## src/rtl/imem_boot_loader.sv

```systemverilog
// Boot-time loader: receives a length-prefixed, XOR-checksummed byte stream, writes
// little-endian words into instruction memory and holds the core in reset until verified.
module imem_boot_loader #(
  parameter int unsigned DEPTH = 256
) (
  input  logic        clk,
  input  logic        rst,
  input  logic        in_valid,
  input  logic [7:0]  in_data,
  output logic        in_ready,
  output logic        imem_we,
  output logic [31:0] imem_addr,
  output logic [31:0] imem_wdata,
  output logic        core_rst,
  output logic        done,
  output logic        err
);

  localparam int unsigned IDX_W   = 17;
  localparam logic [IDX_W-1:0] DEPTH_W = IDX_W'(DEPTH);

  typedef enum logic [2:0] {
    S_IDLE, S_LEN_HI, S_LOAD, S_WRITE, S_CHECK, S_DONE, S_ERR
  } state_e;

  state_e             state_q, state_d;
  logic [7:0]         len_lo_q, len_lo_d;
  logic [IDX_W-1:0]   len_q, len_d;
  logic [IDX_W-1:0]   word_idx_q, word_idx_d;
  logic [1:0]         byte_cnt_q, byte_cnt_d;
  logic [7:0]         xor_q, xor_d;
  logic [31:0]        wdata_q, wdata_d;
  logic               in_ready_q, in_ready_d;
  logic               imem_we_q, imem_we_d;
  logic [31:0]        imem_addr_q, imem_addr_d;
  logic [31:0]        imem_wdata_q, imem_wdata_d;
  logic               core_rst_q, core_rst_d;
  logic               done_q, done_d;
  logic               err_q, err_d;

  logic               xfer_c;
  logic [31:0]        word_c;
  logic [IDX_W-1:0]   n_c;
  logic [IDX_W-1:0]   idx_inc_c;

  assign xfer_c    = in_valid & in_ready_q;
  assign n_c       = {1'b0, in_data, len_lo_q};
  assign idx_inc_c = word_idx_q + IDX_W'(1);

  // Next-state, datapath and registered-output decode
  always_comb begin
    state_d      = state_q;
    len_lo_d     = len_lo_q;
    len_d        = len_q;
    word_idx_d   = word_idx_q;
    byte_cnt_d   = byte_cnt_q;
    xor_d        = xor_q;
    wdata_d      = wdata_q;
    imem_we_d    = 1'b0;
    imem_addr_d  = imem_addr_q;
    imem_wdata_d = imem_wdata_q;

    word_c = wdata_q;
    word_c[{byte_cnt_q, 3'b000} +: 8] = in_data;

    case (state_q)
      S_IDLE: begin
        if (xfer_c) begin
          len_lo_d = in_data;
          state_d  = S_LEN_HI;
        end
      end
      S_LEN_HI: begin
        if (xfer_c) begin
          len_d      = n_c;
          word_idx_d = '0;
          byte_cnt_d = '0;
          xor_d      = '0;
          wdata_d    = '0;
          if (n_c > DEPTH_W)      state_d = S_ERR;
          else if (n_c == '0)     state_d = S_CHECK;
          else                    state_d = S_LOAD;
        end
      end
      S_LOAD: begin
        if (xfer_c) begin
          wdata_d    = word_c;
          xor_d      = xor_q ^ in_data;
          byte_cnt_d = byte_cnt_q + 2'd1;
          if (byte_cnt_q == 2'd3) begin
            state_d      = S_WRITE;
            imem_we_d    = 1'b1;
            imem_addr_d  = 32'({word_idx_q, 2'b00});
            imem_wdata_d = word_c;
          end
        end
      end
      S_WRITE: begin
        word_idx_d = idx_inc_c;
        state_d    = (idx_inc_c == len_q) ? S_CHECK : S_LOAD;
      end
      S_CHECK: begin
        if (xfer_c) state_d = (in_data == xor_q) ? S_DONE : S_ERR;
      end
      S_DONE, S_ERR: state_d = state_q;
      default:       state_d = S_IDLE;
    endcase

    in_ready_d = (state_d == S_IDLE) || (state_d == S_LEN_HI) ||
                 (state_d == S_LOAD) || (state_d == S_CHECK);
    done_d     = (state_d == S_DONE);
    err_d      = (state_d == S_ERR);
    core_rst_d = (state_d != S_DONE);
  end

  always_ff @(posedge clk) begin
    if (rst) begin
      state_q      <= S_IDLE;
      len_lo_q     <= '0;
      len_q        <= '0;
      word_idx_q   <= '0;
      byte_cnt_q   <= '0;
      xor_q        <= '0;
      wdata_q      <= '0;
      in_ready_q   <= 1'b0;
      imem_we_q    <= 1'b0;
      imem_addr_q  <= '0;
      imem_wdata_q <= '0;
      core_rst_q   <= 1'b1;
      done_q       <= 1'b0;
      err_q        <= 1'b0;
    end else begin
      state_q      <= state_d;
      len_lo_q     <= len_lo_d;
      len_q        <= len_d;
      word_idx_q   <= word_idx_d;
      byte_cnt_q   <= byte_cnt_d;
      xor_q        <= xor_d;
      wdata_q      <= wdata_d;
      in_ready_q   <= in_ready_d;
      imem_we_q    <= imem_we_d;
      imem_addr_q  <= imem_addr_d;
      imem_wdata_q <= imem_wdata_d;
      core_rst_q   <= core_rst_d;
      done_q       <= done_d;
      err_q        <= err_d;
    end
  end

  assign in_ready   = in_ready_q;
  assign imem_we    = imem_we_q;
  assign imem_addr  = imem_addr_q;
  assign imem_wdata = imem_wdata_q;
  assign core_rst   = core_rst_q;
  assign done       = done_q;
  assign err        = err_q;

endmodule
```

## config.mk

```make
export PLATFORM = asap7
export DESIGN_NAME = imem_boot_loader
export DESIGN_NICKNAME = d
export VERILOG_FILES = /design/src/rtl/imem_boot_loader.sv
export SDC_FILE = /design/constraint.sdc
export NUM_CORES = 1
export LEC_CHECK = 0
export BUFFER_PORTS_ARGS = -buffer_cell BUFx2_ASAP7_75t_R
export CAP_MARGIN = 0
export CORE_AREA = 1 1 22.8 12.2
export CORNER = TC
export DETAILED_ROUTE_END_ITERATION = 10
export DIE_AREA = 0 0 23.8 13.2
export GPL_TIMING_DRIVEN = 0
export SYNTH_ARGS = -nofsm -noshare
export SYNTH_HDL_FRONTEND = slang
export SYNTH_SLANG_ARGS = --single-unit
export TNS_END_PERCENT = 100
```

## constraint.sdc

```tcl
# times in ps, capacitances in fF
create_clock -name clk -period 590 [get_ports clk]
set_clock_uncertainty 5 [all_clocks]
set_input_delay 88.5 -clock clk [delete_from_list [all_inputs] [get_ports clk]]
set_output_delay 88.5 -clock clk [all_outputs]
set_load 3 [all_outputs]
```

-- After elaboration in Yosys (flattened, before gate mapping)
Cells that the tools add are included.
- flip-flop bits (word level): 140
- bits of input ports: 11
- output and inout port bits: 69
- logic and storage cells: 79
- add/sub/neg operators: 3
- $lt $le $gt $ge: 1
- eq/ne operators: 17
- shifts and indexed selects: 2
- multiplexer cells: 23
- bitwise gates (word level): 4
- reductions and logical operators: 15
- operators with widths (kind ; count):
    $mux 32 ; 2
    $pmux 32 s2 ; 1
    $pmux 17 s2 ; 1
    $bwmux 32 ; 1
    $shift 8x7->32 const A ; 1
    $shiftx 8x7->32 ; 1
    $mux 3 ; 8
    $eq 3x3->1 const B ; 6
    $pmux 3 s6 ; 1
    $add 17x1->17 const B ; 1
    $eq 17x16->1 ; 1
    $logic_not 17->1 ; 1
    $mux 17 ; 1
    $gt 16x9->1 const B ; 1
    $mux 8 ; 2
    $pmux 8 s2 ; 1
    $eq 3x2->1 const B ; 3
    $eq 8x8->1 ; 1
    $xor 8x8->8 ; 1
    $neg 5->7 ; 1
    $eq 3x1->1 const B ; 2
    $logic_not 3->1 ; 2
    $mux 2 ; 3
    $reduce_and 2->1 ; 3
    other kinds (13) ; 19

-- Logic depth before layout (Yosys ltp)
Gate-level depths: netlist of run 1.
- depth after elaboration: 9
- mapped depth: 10
- depth with buffers taken out: 8

-- Worst setup path after synthesis of run 1
No wires, ideal clock.
- path type: reg-to-reg
- start point: reg word_idx_q[0]
- end point: reg in_ready_q (netlist: in_ready)
- setup time: 6.3 ps
- arrival time: 394.3 ps
- data required time: 578.7 ps
- setup slack: 184.3 ps
- stages on the path, launching flop included: 10
- buffers on the path: 1
- period minus slack after synthesis: 405.7 ps
- path through: DFFHQNx1 -> OR4x2 -> OR3x1 -> BUFx6f -> OR3x1 -> AO221x1 -> OR4x1 -> OR4x1 -> AO31x2 -> AO32x1
- longest elaborated chain between the ends: 8
- elaborated cells between the ends (all ways): 11
- classes of those cells: 1 x add/sub; 4 x eq/ne; 2 x mux; 4 x reduce/logical
- ends and longest elaborated chain (what ; RTL line ; text):
    start, declared ; 29 ; logic [IDX_W-1:0] word_idx_q, word_idx_d;
    start signal, assigned ; 136 ; word_idx_q <= word_idx_d;
    $add 17x1->17 (*) ; 48 ; assign idx_inc_c = word_idx_q + IDX_W'(1);
    $eq 17x16->1 (*) ; 100 ; state_d = (idx_inc_c == len_q) ? S_CHECK : S_LOAD;
    $mux 3 (*) ; 100 ;
    $pmux 3 s6 (*) ; 66 ; case (state_q)
    $eq 3x1->1 or $logic_not 3->1 (tied branches) ; 109 ; in_ready_d = (state_d == S_IDLE) || (state_d == S_LEN_HI) ||
    $logic_or 1x1->1 (2 in series) ; 109 ;
    $logic_or 1x1->1 (*) ; 110 ; (state_d == S_LOAD) || (state_d == S_CHECK);
    end signal, assigned ; 140 ; in_ready_q <= in_ready_d;
    end, declared ; 33 ; logic in_ready_q, in_ready_d;
Mark *: on every way between the ends. The rest lies on a longest branch, timed or not.
A chain may end at the register's enable or synchronous reset.

-- Worst setup path after layout of run 1
Same ends and word-level chain as after synthesis.

==> results of run 1 <==
[power groups by stage]
stage	sequential, uW	combinational [uW]	clock [uW]
6_report	290	80.8	375
5_1_grt	290	84.9	389
4_1_cts	290	80.4	379
3_5_place_dp	297	80.2	0
3_3_place_gp	297	80.2	0
2_1_floorplan	296	68.9	0
[sequential cells by signal, indices dropped and copies added (netlist names)]
| signal | flops |
|---|---|
| imem_addr | 17 |
| xor_q | 8 |
| imem_we | 1 |
| core_rst | 1 |
| in_ready | 1 |
| wdata_q | 24 |
| byte_cnt_q | 2 |
| done | 1 |
| len_lo_q | 8 |
| imem_wdata | 32 |
| err | 1 |
| state_q | 3 |
| len_q | 16 |
| word_idx_q | 17 |
[placed cells by master, fill, tap and decap left out, types with 2 or more instances in the layout]
master / instances
AND3x1: 21
OAI21x1: 5
OAI22x1: 2
NAND2x1: 84
AO32x1: 4
BUFx24: 2
TIELOx1: 15
OR4x1: 10
INVx3: 4
AND2x2: 37
BUFx10: 2
OA21x2: 40
OA211x2: 72
NOR3x1: 7
BUFx16f: 16
XOR2x2: 14
XNOR2x2: 5
BUFx6f: 2
DFFHQNx1: 132
AND4x1: 5
AO22x1: 10
BUFx2: 125
AOI21x1: 8
OR2x2: 12
NOR2x1: 46
BUFx4f: 3
AO221x1: 3
AO21x1: 33
INVx1: 93
OR3x1: 17
[per-layer routing]
layer  GRT usage (%)  vias to the layer above  wire [um]
M7                 0                        -          0
M6                 0                        0          0
M3              11.5                      347        763
M5              2.64                        0         53
M1                 -                     2601          -
M4              2.90                       79        197
M2              23.6                     3536       1070
[area by class of cell]
type	instances	area (um^2)	area share, %
Multi-Input combinational cell	445	45.6	42.2
Sequential cell	132	38.5	35.6
Clock buffer	24	6.94	6.42
Buffer	71	5.34	4.94
Timing Repair Buffer	57	4.16	3.85
Inverter	93	4.07	3.76
Tap cell	82	2.39	2.21
Tie cell	15	0.656	0.607
Clock inverter	5	0.394	0.364
[kinds of logic after synthesis]
group | count (synthesis) | synth area share [%]
AOI/OAI and AO/OA | 180 | 21.4
other | 1 | 0.0468
xor gates and xnor gates | 20 | 3.44
and+or+nand+nor | 245 | 23.9
buffers and inverters | 164 | 10.1
DFF | 132 | 41.1
[per-stage QoR]
| stage | std cells | setup slack [ps] | instance area (um^2) | total power (uW) | utilization, % |
|---|---|---|---|---|---|
| floorplan | 756 | 184 | 94.2 | 365 | - |
| detailed placement | 895 | 153 | 101 | 377 | 41.8 |
| global route | 924 | 134 | 108 | 764 | 44.9 |
| global placement | 895 | 152 | 101 | 377 | 41.8 |
| CTS | 924 | 146 | 108 | 750 | 44.9 |
| finish | 924 | 141 | 108 | 747 | 44.9 |
[critical path, delay by kind of cell, from the launching register on]
kind	cells	cell delay (ps)
AND/OR/NAND/NOR	5	236
AO/OA/AOI/OAI	3	96
buffers and inverters	1	23
flip-flops	1	75
[final timing paths]
| check | startpoint | depth (start not counted) | end | slack [ps] |
|---|---|---|---|---|
| setup / recovery | word_idx_q[0]$_SDFFE_PP0P_ | 9 | in_ready$_SDFF_PP0_ | 141 |
| hold / removal | rst | 3 | imem_wdata[31]$_SDFFE_PP0P_ | 60 |
| setup reg to reg | word_idx_q[0]$_SDFFE_PP0P_ | 9 | in_ready$_SDFF_PP0_ | 141 |
| hold reg to reg | imem_wdata[25]$_SDFFE_PP0P_ | 2 | imem_wdata[25]$_SDFFE_PP0P_ | 66 |
==> results by group, run 1 <==
CTS
  • H-Tree Depth: 4
  • Clock-pin slew on the worst setup and hold paths: 13 ps
  • CTS root buf: BUFx8
  • Hold-fix buffers, CTS: 0
  • CTS max path bufs: 2
  • TritonCTS clock tree: done
  • Clk sink count: around 130
  • Setup Fix Bufs, Post-CTS: 0
  • Worst-Skew Late Latency: between 80 and 90 ps
  • CTS resizes: 0
  • Total CTS buffers: 17

Yosys
  • Post-synthesis sequential area ratio: approximately two fifths
  • Cell variety after synth: 36
  • Largest cells by area after synthesis: DFFHQNx1, OA211x2, NAND2x1
  • Share of the synthesized area in the top cell type: 41.1%
  • Commonest cells post-synth: DFFHQNx1, INVx1, NAND2x1
  • Area leader, netlist: DFFHQNx1
  • Top_reg_cell synth: DFFHQNx1
  • Synth warn: 1
  • Count leader, synth: DFFHQNx1
  • Synth async-reset ratio: 0%
  • #FFs+latches synth: around 130
  • Mapped cell area: around 94 um^2
  • Post-Synthesis Cells: 742
  • Syn avg cell area: 0.126 um^2

Critical path
  • CP max stage cell: DFFHQNx1
  • Startpoint types: register
  • WS Path Type: reg -> reg
  • WP data required: between 600 and 700 ps
  • CP Cell Sequence: OR4x2 > OR3x1 > BUFx6f > OR3x1 > AO221x1 > OR4x1 > OR4x1 > AO31x2 > AO32x1
  • Max Fanout on Critical Path: 8
  • CP endpoint kind: register
  • Worst path max stage delay: 75 ps
  • CP arrival: a little over 500 ps

Route
  • DR WL/cell: 2.26 um
  • Final ANT Viol Nets: 0
  • DR iter-0 viols: 158
  • Pre-antenna DRT Iters: 4
  • Routed via count: about 6,600
  • Residual DRC count: 0
  • WL final: between 2000 and 2500 um
  • Vias per Instance: just over 7

Run
  • Max Cap Viol: 0

Floorplanning
  • Die Width: between 20 and 25 um
  • Core area: approximately 240 um^2
  • Initial Util: 38.8%
  • Io pins: 80
  • Die ar.: between 300 and 400 um^2
  • Core Rows: a little over 40
  • Height of the die: 13.2 um

STA
  • Min Tclk post-route: ~450 ps
  • Actual slew at the worst max-slew pin: 72.8 ps
  • Fin. max-slew vios: 0
  • Hold WS: around 60 ps
  • Final setup vio count: 0
  • Final Hold Vio Count: 0
  • Final period util: between 70% and 80%
  • Slew HR: 77.2%
  • Max Fclk: around 2.2 GHz
  • RSZ-0062 raised after global routing: no
  • Setup TNS: 0 ps

Power
  • Pwr Density: between 6000 and 7000 nW/um^2
  • Leakage power: roughly 0.11 uW
  • Sw power: ~180 uW
  • Sw Share: a little under a quarter
  • Comb power frac: 10.8%
  • Reg power frac: 38.9%
  • P_int: between 500 and 600 uW
  • VDD IR-drop max: approximately 3800 uV
  • Clk pwr share: 50.3%

Cells and area
  • Antenna cell count: 0
  • Layout fillers: 1,185
  • Final #Nets: between 800 and 900
  • P&R area growth vs syn: 15.5%
  • Layout cell share with drive strength beyond 1: about two fifths

Global route
  • Vias in the first global route: 5,524
  • First-pass GRT wire length: between 3000 and 4000 um
  • Grt ovf: 0
  • Pin count of the biggest net entering global routing: 17
  • GRT Total Usage: 8.13%

Place
  • Gpl congestion: roughly 0.56
  • Port Buffers: 57
  • DP Wirelength: approximately 1500 um

Min path
  • Class of the worst hold path: in -> reg

Outcome
  • Status: completed
No activity file was read; power rests on OpenSTA's default activity.
==> inputs of run 2 (changes only) <==
==> constraint.sdc (replaced) <==
# times in ps, capacitances in fF
create_clock -name clk -period 370 [get_ports clk]
set_clock_uncertainty 5 [all_clocks]
set_input_delay 55.5 -clock clk [delete_from_list [all_inputs] [get_ports clk]]
set_output_delay 55.5 -clock clk [all_outputs]
set_load 3 [all_outputs]
==> run 2 against run 1 <==
Net effect: the flow now finishes with violations (negative setup slack); die area unchanged; critical path depth grew 1; flip-flop and latch count unchanged; first-iteration DRC count increased by 2.5%; hold slack lost 33 ps; utilization grew 0.68 points; sequential power increased by 60%; largest cell class unchanged.
==> results by group, run 2 (same netlist as run 1, synthesis figures left out) <==
Outcome
  • Status: complete, but fails checks
  • Failing checks: negative setup slack

Cells and area
  • Layout fillers: 1,234 (+4.1%)
  • Commonest non-fill, non-tap cell in the layout: DFFHQNx1
  • Antenna cell count: 0 (unchanged)
  • P&R area growth vs syn: 17.2%
  • Final non-filler cell total: 943 (+2.1%)
  • Max reg flops: 32 (unchanged)
  • Final #Nets: 859 (+1.9%)
  • Layout cell share with drive strength beyond 1: 42.7% (+2.1 points)
  • Commonest cells after routing, fill and taps aside: DFFHQNx1, BUFx2, INVx1

Power
  • Pwr Density: 10,800 nW/um^2 (+56%)
  • Leakage power: 0.117 uW (+3.0%)
  • VDD IR-drop max: 5870 uV (+56%)

Route
  • Top layer in use: M5
  • Pre-antenna DRT Iters: 4 (unchanged)
  • Residual DRC count: 0 (unchanged)
  • DR WL/cell: 2.29 um (+1.5%)
  • Final ANT Viol Nets: 0 (unchanged)
  • WL M2: 1110 um (+3.0%)
  • M4 wire len: 204 um (+3.6%)
  • DR iter-0 viols: 162 (+2.5%)
  • Vias per Instance: 7.18 (+1.0%)
  • DR WL M3: 812 um (+6.4%)
  • Routed via count: 6,768 (+3.1%)
  • WL final: 2160 um (+3.6%)

CTS
  • CTS max path bufs: 2 (unchanged)
  • H-Tree Depth: 4 (unchanged)
  • TritonCTS clock tree: done
  • Clock-pin slew on the worst setup and hold paths: 12 ps (about the same)
  • Clk sink count: 132 (unchanged)
  • Hold-fix buffers, CTS: 0 (unchanged)
  • Worst-Skew Late Latency: 80 ps (about the same)
  • CTS root buf: BUFx8
  • Total CTS buffers: 17 (unchanged)

STA
  • Actual slew at the worst max-slew pin: 71.5 ps (-1.35 ps)
  • Slew HR: 77.7% (+0.42 points)
  • Fin. max-slew vios: 0 (unchanged)
  • RSZ-0062 raised after global routing: yes
  • Min Tclk post-route: 407 ps (-42.2 ps)
  • Final setup vio count: 4 (+4)
  • Fin worst setup slack: -36.5 ps (-178 ps)
  • Final Hold Vio Count: 0 (unchanged)
  • Hold WS: 26.9 ps (-33.2 ps)
  • Final period util: 110% (+34 points)
  • Max Fclk: 2.46 GHz (+10%)

Place
  • Dpl cells: 895 (unchanged)
  • DP Wirelength: 1540 um (+0.62%)
  • Port Buffers: 57 (unchanged)
  • Gpl congestion: 0.554 (-0.63%)

Global route
  • First-pass GRT wire length: 3240 um (+4.2%)
  • GRT Total Usage: 8.32% (+0.19 points)
  • Grt ovf: 0 (unchanged)
  • Vias in the first global route: 5,758 (+4.2%)
  • Pin count of the biggest net entering global routing: 17 (unchanged)

Critical path
  • CP arrival: 470 ps (-42 ps)
  • CP endpoint kind: register
  • Top cell by count, worst path: OR4x1
  • Startpoint types: register
  • WP data required: 433 ps (-220 ps)
  • CP max stage cell: DFFHQNx2
  • WS Path Type: reg -> reg
  • Max Fanout on Critical Path: 7 (-1)
  • Worst path max stage delay: 62 ps (-13 ps)
  • CP Cell Sequence: OR4x2 > OR3x1 > BUFx6f > BUFx3 > OR2x2 > AO221x1 > OR4x1 > OR4x1 > AO31x2 > AO32x1

Floorplanning
  • Core area: 241 um^2 (unchanged)
  • Height of the die: 13.2 um (unchanged)
  • Io pins: 80 (unchanged)
  • Initial Util: 38.8% (unchanged)
  • Die Width: 23.8 um (unchanged)
  • Core Rows: 41 (unchanged)
  • Die ar.: 314 um^2 (unchanged)

Min path
  • Class of the worst hold path: in -> reg

Run
  • Max Cap Viol: 0 (unchanged)
run 2: final cells by class:
cell class | count | area [um^2] | share of cell area (%)
clock buffer | 28 | 6.95 | 6.34
clock inverter | 4 | 0.350 | 0.319
sequential | 132 | 38.5 | 35.1
tap | 82 | 2.39 | 2.18
tie | 15 | 0.656 | 0.598
timing repair buffer | 73 | 5.55 | 5.06
inverter | 93 | 4.07 | 3.71
multi-input combinational | 445 | 45.9 | 41.8
buffer | 71 | 5.34 | 4.87
run 2: what timing repair did:
item	in CTS	in global routing
hold endpoints to repair	0	0
gates resized for setup	3	4
endpoints found under the setup margin	4	22
setup buffers	14	2
pin swaps	8	10
gates cloned	0	0
run 2: critical path: cells and delay by family (launching register included):
kind / cells / cell delay, ps
AOI/OAI and AO/OA: 3 / 90
buffers and inverters: 2 / 40
DFF: 1 / 62
and+or+nand+nor: 5 / 198
run 2: stage by stage:
stage	utilization (%)	TNS, ps	instance area, um^2	total power [uW]	worst slack, ps
after floorplan	-	-75.3	94.2	582	-27.2
after global placement	41.8	-195	101	602	-59.8
after detailed placement	41.8	-191	101	602	-57.3
after CTS	45.4	-86.7	109	1190	-34.6
after global routing	45.5	-138	110	1210	-44.0
final	45.5	-105	110	1180	-36.5
run 2: where the power goes:
group	switching [uW]	total [uW]	internal [uW]
clock	199	590	391
sequential	12.3	463	450
combinational	72.1	132	59.8
total	283	1180	901
run 2: worst paths after layout:
kind / from / end / slack [ps] / depth (start not counted)
worst min-delay path: rst / imem_wdata[31]$_SDFFE_PP0P_ / 27 / 3
worst max-delay path: word_idx_q[0]$_SDFFE_PP0P_ / in_ready$_SDFF_PP0_ / -37 / 10
worst min register to register: imem_wdata[28]$_SDFFE_PP0P_ / imem_wdata[28]$_SDFFE_PP0P_ / 66 / 2
worst max register to register: word_idx_q[0]$_SDFFE_PP0P_ / in_ready$_SDFF_PP0_ / -37 / 10
run 2: metal layers:
layer  GRT usage, %  vias to the layer above
M1                -                     2635
M2             24.7                     3660
M3             12.3                      400
M4             2.60                       73
M5             1.78                        0
M6                0                        0
M7                0                        -
==> inputs of run 3 (changes only) <==
--- a/config.mk
+++ b/config.mk
@@ -9,6 +9,7 @@
 export CAP_MARGIN = 0
 export CORE_AREA = 1 1 22.8 12.2
 export CORNER = TC
+export CTS_BUF_LIST = BUFx8_ASAP7_75t_R
 export DETAILED_ROUTE_END_ITERATION = 10
 export DIE_AREA = 0 0 23.8 13.2
 export GPL_TIMING_DRIVEN = 0
==> run 3 against run 2 <==
Net effect: the flow still finishes with violations (negative setup slack); flip-flop and latch count stayed put; non-clock buffer count shrank 5; critical path depth is the same; maximum frequency decreased by 0.81%; global-route usage shrank 0.051 points; critical path type unchanged; die area did not move.
==> results by group, run 3 (same netlist as run 1, synthesis figures left out) <==
CTS
  • CTS root buf: BUFx8
  • Clk sink count: 132 (unchanged)
  • TritonCTS clock tree: done
  • Hold-fix buffers, CTS: 0 (unchanged)
  • Clock-pin slew on the worst setup and hold paths: 16 ps (+4 ps)
  • Total CTS buffers: 17 (unchanged)
  • Worst-Skew Late Latency: 64 ps (-16 ps)
  • CTS max path bufs: 2 (unchanged)
  • H-Tree Depth: 4 (unchanged)

Critical path
  • WP data required: 415 ps (-19 ps)
  • Max Fanout on Critical Path: 7 (unchanged)
  • Reg-to-reg setup timing slack: -40 ps (-3 ps)
  • WS Path Type: reg -> reg
  • CP arrival: 455 ps (-15 ps)
  • Reg2Reg Depth: 10 (unchanged)
  • CP endpoint kind: register
  • Reg2Reg Launch Point: word_idx_q[0]$_SDFFE_PP0P_
  • Startpoint types: register
  • FF-to-FF End: in_ready$_SDFF_PP0_

Place
  • Dpl cells: 895 (unchanged)
  • DP Wirelength: 1540 um (unchanged)
  • Port Buffers: 57 (unchanged)
  • Setup WS pre-CTS: -57.3 ps (unchanged)
  • Gpl congestion: 0.554 (unchanged)

STA
  • Hold WS: 41.7 ps (+14.7 ps)
  • Final Hold Vio Count: 0 (unchanged)
  • RSZ-0062 raised after global routing: yes
  • Fin worst setup slack: -39.9 ps (-3.33 ps)
  • Slew HR: 77.2% (-0.50 points)
  • Max Fclk: 2.44 GHz (-0.81%)
  • Fin. max-slew vios: 0 (unchanged)
  • Final period util: 111% (+0.90 points)
  • Actual slew at the worst max-slew pin: 73.1 ps (+1.60 ps)
  • Final setup vio count: 4 (unchanged)
  • Min Tclk post-route: 410 ps (+3.33 ps)

Cells and area
  • Final non-filler cell total: 938 (-0.53%)
  • Max reg flops: 32 (unchanged)
  • P&R area growth vs syn: 13.7%
  • Layout fillers: 1,253 (+1.5%)
  • Sequential cell area: 38.5 um^2 (unchanged)
  • Commonest cells after routing, fill and taps aside: DFFHQNx1, BUFx2, INVx1
  • Antenna cell count: 0 (unchanged)
  • Final #Nets: 854 (-0.58%)
  • Layout cell share with drive strength beyond 1: 41.9% (-0.80 points)
  • Final Util: 44.1% (-1.4 points)
  • Footprint of the multi-input gates: 45.7 um^2 (-0.29%)
  • Commonest non-fill, non-tap cell in the layout: DFFHQNx1

Global route
  • M3 Use GR: 12.0% (-0.29 points)
  • M4 usage: 2.52% (-0.087 points)
  • GRT Total Usage: 8.27% (-0.051 points)
  • Top Usage Layer GRT: M2
  • Vias in the first global route: 5,683 (-1.3%)
  • Pin count of the biggest net entering global routing: 17 (unchanged)
  • Grt ovf: 0 (unchanged)
  • First-pass GRT wire length: 3210 um (-1.0%)
  • M2 usage: 24.7% (+0.054 points)

Route
  • DR WL/cell: 2.28 um (-0.44%)
  • Residual DRC count: 0 (unchanged)
  • DR iter-0 viols: 187 (+15%)
  • Vias per Instance: 7.16 (-0.19%)
  • Final ANT Viol Nets: 0 (unchanged)
  • Routed via count: 6,719 (-0.72%)
  • WL final: 2140 um (-0.97%)
  • Pre-antenna DRT Iters: 4 (unchanged)

Outcome
  • Status: complete, but fails checks
  • Failing checks: negative setup slack

Power
  • Sw Share: 25.8% (+1.9 points)
  • VDD IR-drop max: 4830 uV (-18%)
  • Leakage power: 0.111 uW (-5.3%)
  • Sw power: 250 uW (-12%)
  • Pwr Density: 9080 nW/um^2 (-16%)
  • Comb power frac: 13.7% (+2.6 points)
  • Clk pwr share: 38.7% (-11 points)
  • P_int: 716 uW (-21%)
  • Reg power frac: 47.6% (+8.6 points)

Floorplanning
  • Io pins: 80 (unchanged)
  • Die Width: 23.8 um (unchanged)
  • Core area: 241 um^2 (unchanged)
  • Die ar.: 314 um^2 (unchanged)
  • Core Rows: 41 (unchanged)
  • Height of the die: 13.2 um (unchanged)
  • Initial Util: 38.8% (unchanged)

Min path
  • Class of the worst hold path: in -> reg
  • Worst hold endpoint: len_lo_q[5]$_SDFFE_PP0P_
  • Worst hold path depth: 2 (-1)
  • Hold path start: in_data[5]

Run
  • Max Cap Viol: 0 (unchanged)
## run 3: changes by cell type in the layout (fill, tap and decap cells not counted), sizes merged
cell and delta:
BUF -11, INV +6
## run 3: layer usage
metal,share of wire (%),vias to the layer above,wire (um)
M7,0,-,0
M6,0,0,0
M5,1.9,0,40
M4,9.4,69,202
M3,37,406,793
M2,52,3618,1110
M1,-,2626,-
## run 3: worst max-delay path by stage
stage / start / endpoint / slack [ps] / cells after the start
6_report: word_idx_q[0]$_SDFFE_PP0P_ / in_ready$_SDFF_PP0_ / -40 / 10
3_3_place_gp: word_idx_q[0]$_SDFFE_PP0P_ / in_ready$_SDFF_PP0_ / -60 / 9
4_1_cts: word_idx_q[0]$_SDFFE_PP0P_ / in_ready$_SDFF_PP0_ / -35 / 9
5_1_grt: word_idx_q[0]$_SDFFE_PP0P_ / in_ready$_SDFF_PP0_ / -45 / 9
3_5_place_dp: word_idx_q[0]$_SDFFE_PP0P_ / in_ready$_SDFF_PP0_ / -57 / 9
2_1_floorplan: word_idx_q[0]$_SDFFE_PP0P_ / in_ready$_SDFF_PP0_ / -27 / 9
## run 3: timing repair
item | in CTS | in global routing
setup buffers | 10 | 1
gates resized for setup | 2 | 4
hold endpoints to repair | 0 | 0
gates cloned | 0 | 0
endpoints found under the setup margin | 4 | 21
pin swaps | 7 | 9
## run 3: power groups by stage
stage / clock network (uW) / logic [uW] / registers (uW)
after floorplan: 0 / 110 / 472
after global placement: 0 / 128 / 474
after detailed placement: 0 / 128 / 474
after CTS: 380 / 129 / 460
after global routing: 394 / 138 / 460
final: 374 / 132 / 460
## run 3: cell type report
cell class	count	area share (%)
Sequential cell	132	36.2
Tie cell	15	0.617
Clock buffer	22	3.62
Buffer	71	5.02
Clock inverter	10	0.644
Timing Repair Buffer	68	4.81
Multi-Input combinational cell	445	43.0
Inverter	93	3.83
Tap cell	82	2.25
## run 3: critical path, cell delays in order, from the launching register on
cell      delay (ps)
DFFHQNx2          64
OR4x2             60
OR3x1             38
BUFx6f            21
OR3x1             28
AO22x1            25
OR5x2             56
BUFx3             23
NOR3x1            10
OA211x2           35
AO32x1            28
## run 3: metrics by stage
step	setup TNS, ps	total power (uW)	area [um^2]
after floorplan	-75.3	582	94.2
after global placement	-195	602	101
after detailed placement	-191	602	101
after CTS	-90.2	969	106
after global routing	-140	992	106
final	-121	966	106
